### src/rtl/hazard_controller.sv
// Hazard controller for the 5-stage MIPS core: load-use stalls, taken-branch flushes,
// MDU interlock and a saturating stall counter. The MDU interlock is built only when HAZARD_MDU_EN is defined.
module hazard_controller #(
  parameter int MDU_LATENCY = 32,
  parameter int STALL_CNT_W = 32
) (
  input  logic                   i_clk,
  input  logic                   i_reset,
  input  logic                   i_id_valid,
  input  logic [4:0]             i_id_rs,
  input  logic [4:0]             i_id_rt,
  input  logic                   i_id_uses_rt,
  input  logic                   i_id_mdu_start,
  input  logic                   i_id_mdu_read,
  input  logic                   i_ex_mem_read,
  input  logic [4:0]             i_ex_rt,
  input  logic                   i_ex_branch_taken,
  output logic                   o_pc_write,
  output logic                   o_if_id_write,
  output logic                   o_if_id_flush,
  output logic                   o_id_ex_flush,
  output logic                   o_mdu_busy,
  output logic                   o_mdu_done,
  output logic [STALL_CNT_W-1:0] o_stall_cycles
);

  logic load_use;
  logic mdu_haz;
  logic stall;

  assign load_use = i_id_valid && i_ex_mem_read && (i_ex_rt != 5'd0) &&
                    ((i_ex_rt == i_id_rs) || (i_id_uses_rt && (i_ex_rt == i_id_rt)));

  // A taken branch squashes whatever sits in ID, so it cancels any stall.
  assign stall         = (load_use || mdu_haz) && !i_ex_branch_taken;
  assign o_pc_write    = !stall;
  assign o_if_id_write = !stall;
  assign o_if_id_flush = i_ex_branch_taken;
  assign o_id_ex_flush = i_ex_branch_taken || stall;

`ifdef HAZARD_MDU_EN
  localparam int CW = $clog2(MDU_LATENCY + 1);
  localparam logic [0:0] IDLE = 1'b0;
  localparam logic [0:0] BUSY = 1'b1;

  logic [0:0]    state;
  logic [CW-1:0] cnt;
  logic          issue;

  assign mdu_haz    = i_id_valid && o_mdu_busy && (i_id_mdu_start || i_id_mdu_read);
  assign issue      = i_id_valid && i_id_mdu_start && !i_ex_branch_taken && !stall;
  assign o_mdu_busy = (cnt != '0);
  assign o_mdu_done = (cnt == CW'(1));

  always_ff @(posedge i_clk) begin
    if (i_reset) begin
      state <= IDLE;
      cnt   <= '0;
    end else begin
      case (state)
        IDLE: if (issue) begin
          state <= BUSY;
          cnt   <= CW'(MDU_LATENCY);
        end
        BUSY: begin
          cnt <= cnt - 1'b1;
          if (cnt == CW'(1)) state <= IDLE;
        end
        default: begin
          state <= IDLE;
          cnt   <= '0;
        end
      endcase
    end
  end
`else
  logic unused_mdu;
  assign unused_mdu = ^{i_id_mdu_start, i_id_mdu_read, 8'(MDU_LATENCY)};
  assign mdu_haz    = 1'b0;
  assign o_mdu_busy = 1'b0;
  assign o_mdu_done = 1'b0;
`endif

  always_ff @(posedge i_clk) begin
    if (i_reset)
      o_stall_cycles <= '0;
    else if (!o_pc_write && !(&o_stall_cycles))
      o_stall_cycles <= o_stall_cycles + 1'b1;
  end

endmodule

### config.mk
export PLATFORM = ihp-sg13g2
export DESIGN_NAME = hazard_controller
export DESIGN_NICKNAME = d
export VERILOG_FILES = /design/src/rtl/hazard_controller.sv
export SDC_FILE = /design/constraint.sdc
export NUM_CORES = 1
export LEC_CHECK = 0
export ABC_AREA = 1
export BUFFER_PORTS_ARGS = -buffer_cell sg13g2_buf_1
export CORE_MARGIN = 18
export CORE_UTILIZATION = 54
export CTS_CLUSTER_SIZE = 7
export DETAILED_ROUTE_END_ITERATION = 7
export GPL_TIMING_DRIVEN = 0
export PLACE_DENSITY = 0.82
export RECOVER_POWER = 50
export SLEW_MARGIN = 20
export SYNTH_ARGS = -nofsm -noshare
export SYNTH_HDL_FRONTEND = slang
export SYNTH_SLANG_ARGS = --single-unit
### constraint.sdc
create_clock -name i_clk -period 2.91 [get_ports i_clk]
set_clock_uncertainty 0.15 [all_clocks]
set_input_delay 0.873 -clock i_clk [delete_from_list [all_inputs] [get_ports i_clk]]
set_output_delay 0.873 -clock i_clk [all_outputs]
set_load 0.02 [all_outputs]
# Word level (Yosys, flattened, before mapping)
# Cells that the tools add are included.
# op_classes
add_sub_neg	1
n_eq_ne	2
n_reduce_logical	13
# ops
operator	n
adder 32 x 1 -> 32 bit, second input constant	1
AND reduction 32 bit	1
equality test 5 bit	2
logical AND 1 bit	6
nonzero test 5 bit	1
zero test 1 bit	3
logical OR 1 bit	2
# word_totals
register_bits	32
input_bits	23
output_inout_bits	38
word_cells	17

# Depth between registers and ports, before layout
# Gate-level depths: netlist of the first run.
# logic_depth
depth_word	6
mapped_depth	17
depth_no_buf	15

# Least setup slack after synthesis of the first run
# Ideal clock, no wire load.
# synth_path
path_kind	input to output
startpoint	in i_id_rt[3]
endpoint	out o_pc_write
arrival_time_ns	1.666
required_time_ns	1.887
slack_ns	0.221
path_stages	7
path_buffers	2
path_cell_list	nor2b_1 > nor3_1 > nand4_1 > o21ai_1 > nand3_1 > buf_1 > buf_1
# synth_between
elab_chain_cells	6
# synth_lines
element	line_no	source
from (decl)	11	input logic [4:0] i_id_rt,
equality test 5 bit	32	((i_ex_rt == i_id_rs) || (i_id_uses_rt && (i_ex_rt == i_id_rt)));
logical AND 1 bit	32	
logical OR 1 bit	32	
logical AND 1 bit	31	assign load_use = i_id_valid && i_ex_mem_read && (i_ex_rt != 5'd0) &&
logical AND 1 bit	35	assign stall = (load_use || mdu_haz) && !i_ex_branch_taken;
zero test 1 bit	-	
to (decl)	18	output logic o_pc_write,
# No other way between the ends.

# Worst setup path after layout of the first run
# layout_path
startpoint	in i_ex_rt[2]
endpoint	out o_pc_write
# layout_between
elab_chain_cells	6
elab_cells_between_ends	9
classes_between	eq/ne: 2; reduce/logical: 7
# layout_lines
element	line_no	source
from (decl)	16	input logic [4:0] i_ex_rt,
equality test 5 bit	32	
logical AND 1 bit	32	
logical OR 1 bit	32	
logical AND 1 bit *	31	
logical AND 1 bit *	35	
zero test 1 bit *	36	assign o_pc_write = !stall;
# Mark *: on every way between the ends. The rest lies on a longest branch, timed or not.

==> summary.txt, run 1 <==
Die
  • Die Ht: roughly 120 µm
  • Initial Utilization: 0.568
  • Core ar.: around 0.0066 mm²
  • Die width: roughly 120 µm
  • Die Area: around 0.014 mm²
  • Row Count: 21
  • IO Count: 61
  • Tapcell Cnt: 0

Finish
  • Fin nets: 430
  • Largest registers: o_stall_cycles x32
  • Finished Cell Area: about 0.0047 mm²
  • Storage cell area: ~0.0016 mm²
  • N_diodes: 0
  • Layout area overhead: 26.7%
  • Max reg flops: 32
  • Fillers: roughly 370
  • Fraction of layout instances using a drive strength above 1: 0.0840
  • Multi-input gate area: about 0.0018 mm²
  • Biggest register: o_stall_cycles

Worst setup path
  • Crit path launch: i_ex_rt[2]
  • Critical Path AT: between 1.5 and 2 ns
  • WP data required: about 1.9 ns
  • RR Startpoint: o_stall_cycles[0]
  • Worst setup path end: o_pc_write
  • Setup CP Type: input pin to output port
  • Worst Path Max Fanout: 4
  • R2R Path End: o_stall_cycles[6]
  • Crit path launch type: input pin
  • Register-to-Register Path Depth: 18
  • CP endpoint kind: output port
  • Flop-to-flop setup slack: between 0.2 and 0.25 ns

Yosys
  • Top cells by area, synth: dfrbpq_1 (42%), nand2_1 (11%), a21oi_1 (6.8%), nand3_1 (6.3%), inv_1 (5.7%)
  • Syn_area_per_cell: 13.2 µm²
  • Synth area leader: dfrbpq_1
  • Yosys cell types: 25
  • Area share of the largest cell type after synthesis: 0.421
  • Syn Inst Count: approximately 280
  • Sequential share of the synthesized area: 0.421
  • Yosys warning total: 1
  • Cell Area, Synth: ~0.0037 mm²
  • Flops & latches, synth: 32

GRT
  • Total global-route track usage: 0.0781
  • Remaining global-route overflow: 0
  • Number of global-route vias before repair: roughly 2000
  • Initial antenna violation count: 0
  • Largest net degree at the start of global routing: 9
  • First-pass GRT wire length: ~12 mm

Route
  • Vias per cell: slightly above 5
  • Initial DRC Count: 66
  • DR vias: approximately 2100
  • 1st-pass router iterations: 4
  • Avg WL per Cell: 19.0 µm
  • Drt total wl: 7.69 mm
  • DR WL Metal4: 362 µm
  • Antenna-violating nets left: 0
  • Metal3 wire length: about 3 mm
  • Metal2 wire length: roughly 4.3 mm
  • Number of remaining DRC errors: 0

Timing
  • Max-slew headroom: 0.904
  • Endpoints failing setup: 0
  • Worst hold slack: roughly 0.16 ns
  • Max Clk Rate: ~360 MHz
  • Final worst setup slack: 0.115 ns
  • Fin. Hold Viols: 0
  • Max-slew violation count: 0
  • Worst slew pin tran: approximately 0.24 ns
  • Final period util: 0.961
  • Max-fanout violation count: 0
  • Total Neg Setup Slack: 0 ns
  • Post-layout minimum cycle time: roughly 2.8 ns

Pwr
  • Final total power: between 0.8 and 0.9 mW
  • Cell Pwr Density: approximately 180 mW/mm²
  • Worst VDD drop: ~2100 µV
  • Leak: ~120 nW

Clocking
  • Hold-fix buffers at CTS: 0
  • Clock Pin Slew Worst Setup and Hold Paths: 0.04 ns
  • Max Buffers Root-to-Sink: 2
  • TritonCTS clock tree: built
  • H-tree levels: 3
  • Worst skew pair latency: 0.22 ns
  • # clock sinks: 32
  • Clk root buf: buf_4
  • CTS Buf Count: 9

Status
  • Outcome: finished, final reports clean

Placed design
  • Pre-CTS WS: -0.266 ns
  • Post-DP Area: between 0.004 and 0.005 mm²
  • DP HPWL: between 6 and 7 mm
  • Global placer's final weighted congestion: 0.525
  • PortBufs: 56

Worst hold path
  • Hold Path Class: flop to flop

Flow run
  • Maxcap violations: 0
## how the worst min path moves through the flow
stage                                   from                  to  slack (ns)  cells past startpoint
after global routing      o_stall_cycles[27]  o_stall_cycles[27]        0.18                      2
final                     o_stall_cycles[27]  o_stall_cycles[27]        0.16                      2
after detailed placement  o_stall_cycles[12]  o_stall_cycles[12]        0.15                      2
after floorplan           o_stall_cycles[24]  o_stall_cycles[24]        0.18                      2
after CTS                 o_stall_cycles[12]  o_stall_cycles[12]        0.16                      2
after global placement     o_stall_cycles[7]   o_stall_cycles[7]        0.13                      2
## per-stage QoR
step,utilization,std cells
after floorplan,-,314
after global placement,0.666,370
after detailed placement,0.677,380
after CTS,0.702,393
after global routing,0.720,405
final,0.720,405
## per-layer routing
metal   vias to the layer above  GRT usage  part of all wire
Metal1                     1136          -                 -
Metal2                      895      0.212              0.55
Metal3                       55      0.112              0.40
Metal4                        0    0.00135             0.047
Metal5                        -          0                 0
## cells in the final DEF (no fill, tap or decap), drive strengths merged
cell type,Yosys,routed
xor2,3,3
xnor2,14,14
and3,2,2
nand2,59,59
nor2,26,26
dfrbpq,32,32
nor2b,8,8
nor3,16,16
nor4,1,1
inv,40,40
o21ai,2,2
nand4,8,8
buf,13,104
tielo,1,2
a21oi,28,28
tiehi,1,32
nand3,26,26
nand2b,2,2
## Yosys cell counts
cell type	n
xor2_1	3
buf_1	9
tielo	1
xnor2_1	14
nand2b_1	2
buf_8	2
a21oi_1	28
inv_2	1
nor2_1	25
nor2b_1	8
nand2_1	57
nand4_1	8
nand3_1	26
inv_1	39
nor2_2	1
tiehi	1
o21ai_1	2
nor3_1	10
nor4_1	1
buf_2	1
nand2_2	2
nor3_2	6
buf_4	1
and3_1	2
dfrbpq_1	32
## cell type report
| cell class | count | area share |
|---|---|---|
| multi-input combinational | 195 | 0.380 |
| sequential | 32 | 0.332 |
| timing repair buffer | 82 | 0.132 |
| tie | 34 | 0.0523 |
| inverter | 40 | 0.0465 |
| buffer | 13 | 0.0292 |
| clock buffer | 9 | 0.0277 |
## report_power, final
part           switching (mW)  total [mW]  internal [mW]
sequential           0.000510       0.596          0.596
combinational          0.0249      0.0413         0.0164
clock                   0.101       0.214          0.113
total                   0.126       0.851          0.725
## critical path: stages
cell and delay, ns:
buf_1 0.08, nor2b_1 0.09, nor3_2 0.09, nand4_1 0.11
o21ai_1 0.06, nand3_1 0.11, buf_2 0.11, buf_2 0.09
buf_1 0.07, buf_2 0.09
## kinds of logic (layout without fill, tap and decap cells)
| logic type | Yosys count | after routing | synth area share |
|---|---|---|---|
| other cells | 2 | 34 | 0.00390 |
| compound gates | 30 | 30 | 0.0731 |
| simple gates | 148 | 148 | 0.340 |
| flops | 32 | 32 | 0.421 |
| xor+xnor | 17 | 17 | 0.0663 |
| buf+inv | 53 | 144 | 0.0955 |
## what timing repair did
| action | CTS | global route |
|---|---|---|
| endpoints found under the setup margin | 20 | 26 |
| setup buffers | 4 | 12 |
| pin swaps | 4 | 12 |
| gates resized for setup | 3 | 7 |
No activity file was read; power rests on OpenSTA's default activity.
==> run 2: changes to the inputs <==
Settings changed: CORE_UTILIZATION 54 to 55, CTS_BUF_LIST from default to sg13g2_buf_4 sg13g2_buf_8, PLACE_DENSITY 0.82 to 0.83.
==> run 2 against run 1 <==
Compared with the run above: cell count up 5.9%; first-iteration DRC count rose to 3.1 times the previous value; sequential power about the same; combinational power up 4%; critical path depth unchanged; die area down 1.3%; via count up 13%; count of clock-buffer cells in the layout unchanged; critical path type unchanged; highest routed layer is now Metal5.
==> summary.txt, run 2 (synthesis gave the netlist of run 1 again) <==
GRT
  • Total global-route track usage: 0.0882 (+0.0102)
  • First-pass GRT wire length: 13.7 mm (+11%)
  • Largest net degree at the start of global routing: 9 (unchanged)
  • Remaining global-route overflow: 0 (unchanged)
  • Initial antenna violation count: 0 (unchanged)
  • Number of global-route vias before repair: 2248 (+12%)

Clocking
  • TritonCTS clock tree: built
  • Max Buffers Root-to-Sink: 2 (unchanged)
  • Clock Pin Slew Worst Setup and Hold Paths: 0.04 ns (about the same)
  • Clk root buf: buf_4
  • # clock sinks: 32 (unchanged)
  • H-tree levels: 3 (unchanged)
  • Worst skew pair latency: 0.22 ns (about the same)
  • CTS Buf Count: 9 (unchanged)

Finish
  • Biggest register: o_stall_cycles
  • Commonest cells after routing, fill and taps aside: buf_1 (105), nand2_1 (57), inv_1 (38), tiehi (32), dfrbpq_1 (30)
  • Largest registers: o_stall_cycles x32
  • Utilization after layout: 0.761 (+0.0415)
  • N_diodes: 0 (unchanged)
  • Fraction of layout instances using a drive strength above 1: 0.0886 (+0.00463)
  • Max reg flops: 32 (unchanged)
  • Fillers: 307 (-16%)
  • Layout area overhead: 32.5%
  • Fin nets: 454 (+5.6%)
  • Commonest non-fill, non-tap cell in the layout: buf_1

Worst hold path
  • Hold Startpoint: o_stall_cycles[21]
  • End of the worst hold path: o_stall_cycles[21]
  • Hold Path Class: flop to flop
  • Hold Crit Depth: 2 (unchanged)

Worst setup path
  • Crit path launch type: input pin
  • RR Startpoint: o_stall_cycles[1]
  • CP endpoint kind: output port
  • Worst Path Max Fanout: 8 (+4)
  • Setup CP Type: input pin to output port
  • R2R Path End: o_stall_cycles[6]
  • Critical Path AT: 1.80 ns (+0.03 ns)
  • Register-to-Register Path Depth: 19 (+1)
  • Flop-to-flop setup slack: 0.10 ns (-0.13 ns)
  • WP data required: 1.89 ns (about the same)

Pwr
  • Final total power: 0.850 mW (about the same)
  • Worst VDD drop: 1560 µV (-27%)
  • Leak: 117 nW (-5.7%)
  • Cell Pwr Density: 172 mW/mm² (-4.4%)

Die
  • Core ar.: 0.00648 mm² (-1.2%)
  • Die width: 118 µm (-0.64%)
  • Initial Utilization: 0.575 (+0.00668)
  • Tapcell Cnt: 0 (unchanged)
  • Die Area: 0.0140 mm² (-1.3%)
  • Row Count: 21 (unchanged)
  • Die Ht: 118 µm (-0.64%)
  • IO Count: 61 (unchanged)

Timing
  • Final worst setup slack: 0.0851 ns (-0.0294 ns)
  • Max-slew headroom: 0.899 (-0.00464)
  • Max-fanout violation count: 0 (unchanged)
  • Worst hold slack: 0.157 ns (-0.000510 ns)
  • Fin. Hold Viols: 0 (unchanged)
  • Post-layout minimum cycle time: 2.82 ns (+0.0294 ns)
  • Final period util: 0.971 (+0.0101)
  • Max-slew violation count: 0 (unchanged)
  • Total Neg Setup Slack: 0 ns (unchanged)
  • Max Clk Rate: 354 MHz (-1.0%)
  • Worst slew pin tran: 0.253 ns (+0.0116 ns)
  • Endpoints failing setup: 0 (unchanged)

Placed design
  • Global placer's final weighted congestion: 0.545 (+3.7%)
  • PortBufs: 56 (unchanged)
  • Pre-CTS WS: -0.368 ns (-0.102 ns)
  • DP HPWL: 6.23 mm (+2.0%)

Status
  • Outcome: finished, final reports clean

Route
  • Number of remaining DRC errors: 0 (unchanged)
  • Initial DRC Count: 204 (+210%)
  • Drt total wl: 9.02 mm (+17%)
  • Vias per cell: 5.49 (+6.6%)
  • Avg WL per Cell: 21.0 µm (+11%)
  • Antenna-violating nets left: 0 (unchanged)
  • 1st-pass router iterations: 6 (+2)
  • DR vias: 2355 (+13%)

Flow run
  • Maxcap violations: 0 (unchanged)
-- run 2: cell count changes in the layout (fill, tap and decap cells not counted) --
cell	change
nor2_1	-1
inv_1	-1
buf_8	+1
dfrbpq_1	-2
inv_2	+1
buf_2	-4
buf_4	+3
buf_1	+24
dfrbpq_2	+2
nor2_2	+1
-- run 2: metal layers --
| layer | wire [µm] | GRT usage | vias to the layer above |
|---|---|---|---|
| Metal1 | - | - | 1182 |
| Metal2 | 4530 | 0.229 | 1014 |
| Metal3 | 3510 | 0.118 | 152 |
| Metal4 | 972 | 0.0229 | 7 |
| Metal5 | 20 | 0 | - |
-- run 2: area by class of cell --
type                    count  area [µm²]  share of cell area
inverters                  40         221              0.0449
tie cells                  34         247              0.0500
flip-flops and latches     32        1570               0.319
clock buffers               9         131              0.0265
plain buffers              13         138              0.0280
repair buffers            106         827               0.168
multi-input cells         195        1800               0.364
-- run 2: per-stage QoR --
stage | instance area, µm² | instances
final | 4930 | 429
after floorplan | 3960 | 314
after CTS | 4800 | 420
after global placement | 4360 | 370
after global routing | 4930 | 429
after detailed placement | 4430 | 380
-- run 2: power breakdown --
group | total (mW) | internal [mW] | switching, mW
Combinational | 0.0429 | 0.0166 | 0.0263
Sequential | 0.596 | 0.596 | 0.000496
Clock | 0.211 | 0.113 | 0.0983
Total | 0.850 | 0.725 | 0.125
-- run 2: what timing repair did --
item / in CTS / in global routing
gates resized for setup: 6 / 14
pin swaps: 5 / 15
setup buffers: 31 / 15
endpoints found under the hold margin: 0 / 0
hold buffers: 0 / 0
setup endpoints to repair: 19 / 26
-- run 2: worst max path at each step --
stage	startpoint	to	slack [ns]
global route	o_stall_cycles[1]	o_stall_cycles[6]	-0.08
detailed placement	o_stall_cycles[0]	o_stall_cycles[6]	-0.37
global placement	i_ex_rt[2]	o_pc_write	-0.05
CTS	o_stall_cycles[0]	o_stall_cycles[8]	0.006
floorplan	i_id_rt[3]	o_pc_write	0.22
finish	i_ex_rt[4]	o_id_ex_flush	0.09
-- run 2: worst max-delay path, cell delays in order --
cell,delay (ns)
buf_2,0.08
xnor2_1,0.10
and3_1,0.13
nand4_1,0.11
o21ai_1,0.06
nand3_1,0.10
buf_2,0.12
buf_8,0.09
nand2_1,0.04
buf_2,0.10
==> run 3: changes to the inputs <==
Settings changed: CORE_MARGIN 18 to default.
Clock period 2.91 ns to 2.6 ns, I/O delays scaled along.
==> run 3 against run 2 <==
Compared with the run above: the flow now finishes with violations (setup timing); global-route usage rose by 0.82 points; sequential share of layout area fell by 3.0 points; sequential power rose by 12%; setup slack got worse by 0.089 ns; register-to-register slack barely moved; cell count rose by 7.2%; largest cell class unchanged; largest power group unchanged.
==> summary.txt, run 3 (synthesis gave the netlist of run 1 again) <==
Route
  • Vias per cell: 5.42 (-1.3%)
  • Initial DRC Count: 193 (-5.4%)
  • 1st-pass router iterations: 4 (-2)
  • Avg WL per Cell: 22.1 µm (+5.0%)
  • Antenna-violating nets left: 0 (unchanged)
  • Drt total wl: 10.2 mm (+13%)
  • Number of remaining DRC errors: 0 (unchanged)
  • DR vias: 2492 (+5.8%)

Timing
  • Final worst setup slack: -0.00422 ns (-0.0893 ns)
  • Max-slew headroom: 0.909 (+0.00949)
  • Max-slew violation count: 0 (unchanged)
  • Final period util: 1.00
  • Max Clk Rate: about 380 MHz
  • Worst slew pin tran: 0.229 ns (-0.0238 ns)
  • Fin. Hold Viols: 0 (unchanged)
  • Post-layout minimum cycle time: 2.60 ns
  • Total Neg Setup Slack: -0.00422 ns (-0.00422 ns)
  • RSZ-0062 raised after global routing: yes
  • Endpoints failing setup: 1 (+1)
  • Max-fanout violation count: 0 (unchanged)

Die
  • Initial Utilization: 0.575 (unchanged)
  • Row Count: 21 (unchanged)
  • Die Area: 0.0138 mm² (-1.7%)
  • Core ar.: 0.00648 mm² (unchanged)
  • Tapcell Cnt: 0 (unchanged)
  • Die Ht: 117 µm (-0.85%)
  • Die width: 117 µm (-0.85%)
  • IO Count: 61 (unchanged)

Status
  • Outcome: finished with violations
  • Violated checks: setup timing

Placed design
  • DP HPWL: 6.05 mm (-3.0%)
  • Post-DP Area: 0.00443 mm² (unchanged)
  • PortBufs: 56 (unchanged)
  • Global placer's final weighted congestion: 0.554 (+1.7%)

Finish
  • Commonest non-fill, non-tap cell in the layout: buf_1
  • Commonest cells after routing, fill and taps aside: buf_1 (123), nand2_1 (53), inv_1 (37), tiehi (32), dfrbpq_1 (30)
  • Max reg flops: 32 (unchanged)
  • Biggest register: o_stall_cycles
  • Fillers: 243 (-21%)
  • Largest registers: o_stall_cycles x32
  • Fin nets: 485 (+6.8%)
  • Layout area overhead: 46.2%
  • Fraction of layout instances using a drive strength above 1: 0.133 (+0.0440)
  • N_diodes: 0 (unchanged)
  • Finished Cell Area: 0.00544 mm² (+10%)

GRT
  • Global routing usage on Metal2: 0.266 (+0.0369)
  • Initial antenna violation count: 0 (unchanged)
  • GR Layer Usage Metal3: 0.134 (+0.0159)
  • First-pass GRT wire length: 14.8 mm (+7.7%)
  • Number of global-route vias before repair: 2335 (+3.9%)
  • Total global-route track usage: 0.0964 (+0.00815)
  • Gr busiest metal: Metal2
  • Remaining global-route overflow: 0 (unchanged)
  • Largest net degree at the start of global routing: 9 (unchanged)
  • Metal4 usage: 0.00277 (-0.0201)

Clocking
  • # clock sinks: 32 (unchanged)
  • Max Buffers Root-to-Sink: 2 (unchanged)
  • CTS Buf Count: 9 (unchanged)
  • Clock Pin Slew Worst Setup and Hold Paths: 0.04 ns (about the same)
  • Clk root buf: buf_4
  • H-tree levels: 3 (unchanged)
  • Worst skew pair latency: 0.22 ns (about the same)
  • TritonCTS clock tree: built

Pwr
  • NetSw: 0.148 mW (+18%)
  • Pint: 0.827 mW (+14%)
  • Leak: 103 nW (-11%)
  • Cell Pwr Density: 179 mW/mm² (+3.8%)
  • Sw Share: 0.152 (+0.00441)
  • Combinational fraction of design power: 0.068 (+0.017)
  • Seq pwr share: 0.685 (-0.016)
  • Clk pwr share: 0.247 (about the same)
  • Worst VDD drop: 1620 µV (+4.3%)

Worst setup path
  • WP data required: 1.67 ns (-0.22 ns)
  • Worst Path Max Fanout: 4 (-4)
  • Register-to-Register Path Depth: 21 (+2)
  • Buffers and inverters on the worst path: 4 (unchanged)
  • Crit-path leading delay family: simple AND/OR/NAND/NOR gates
  • Crit path largest cell delay: 0.14 ns (about the same)
  • CP endpoint kind: output port
  • Worst-path cell chain: buf_16 -> xnor2_1 -> and3_1 -> nand4_1 -> o21ai_1 -> nand3_1 -> buf_2 -> buf_8 -> nand2_2 -> buf_8
  • Most used cell, CP: buf_8
  • Setup CP Type: input pin to output port
  • Critical Path AT: 1.67 ns (-0.13 ns)
  • Crit path launch type: input pin
  • Slowest-stage cell, CP: buf_2
  • Cell count along the critical path: 10 (unchanged)

Flow run
  • Maxcap violations: 0 (unchanged)

Worst hold path
  • Hold Crit Depth: 2 (unchanged)
  • Hold Path Class: flop to flop
run 3: worst paths after layout:
path	slack, ns	start	end
worst max-delay path	-0.004	i_ex_rt[4]	o_id_ex_flush
worst min-delay path	0.15	o_stall_cycles[2]	o_stall_cycles[2]
worst max register to register	0.10	o_stall_cycles[0]	o_stall_cycles[16]
worst min register to register	0.15	o_stall_cycles[2]	o_stall_cycles[2]
run 3: layout make-up:
class                           instances  area [µm²]  area share
Buffer                                 13         138      0.0253
Multi-Input combinational cell        195        1830       0.337
Clock buffer                            9         131      0.0240
Timing Repair Buffer                  137        1300       0.239
Inverter                               40         223      0.0410
Sequential cell                        32        1570       0.289
Tie cell                               34         247      0.0453
run 3: through the flow:
stage	std cells	power (mW)	hold WS, ns	util	worst slack (ns)
final	460	0.975	0.149	0.840	-0.00422
after global routing	460	1.01	0.169	0.840	-0.0583
after CTS	460	0.963	0.147	0.800	-0.00610
after detailed placement	380	0.719	0.138	0.685	-0.648
after global placement	370	0.716	0.136	0.673	-0.229
after floorplan	314	0.702	0.182	-	0.0974
run 3: layer usage:
layer | vias up | part of all wire | wire length (µm)
Metal5 | - | 0.0035 | 36
Metal4 | 2 | 0.090 | 917
Metal3 | 153 | 0.39 | 3930
Metal2 | 1091 | 0.52 | 5270
Metal1 | 1246 | - | -
run 3: power groups by stage:
stage	Combinational [mW]	Sequential (mW)	Clock [mW]
after floorplan	0.0265	0.675	0
final	0.0663	0.667	0.241
after CTS	0.0490	0.667	0.246
after global placement	0.0415	0.675	0
after detailed placement	0.0441	0.675	0
after global routing	0.0718	0.667	0.267
run 3: timing repair:
item	CTS	global route
hold buffers	0	0
pin swaps	19	27
setup buffers	73	15
gates resized for setup	22	37
setup endpoints to repair	33	33
run 3: tightest hold or removal path, cell delays in order, from the launching register on:
cell      delay (ns)
dfrbpq_2        0.19
a21oi_1         0.04
nor2_1          0.03
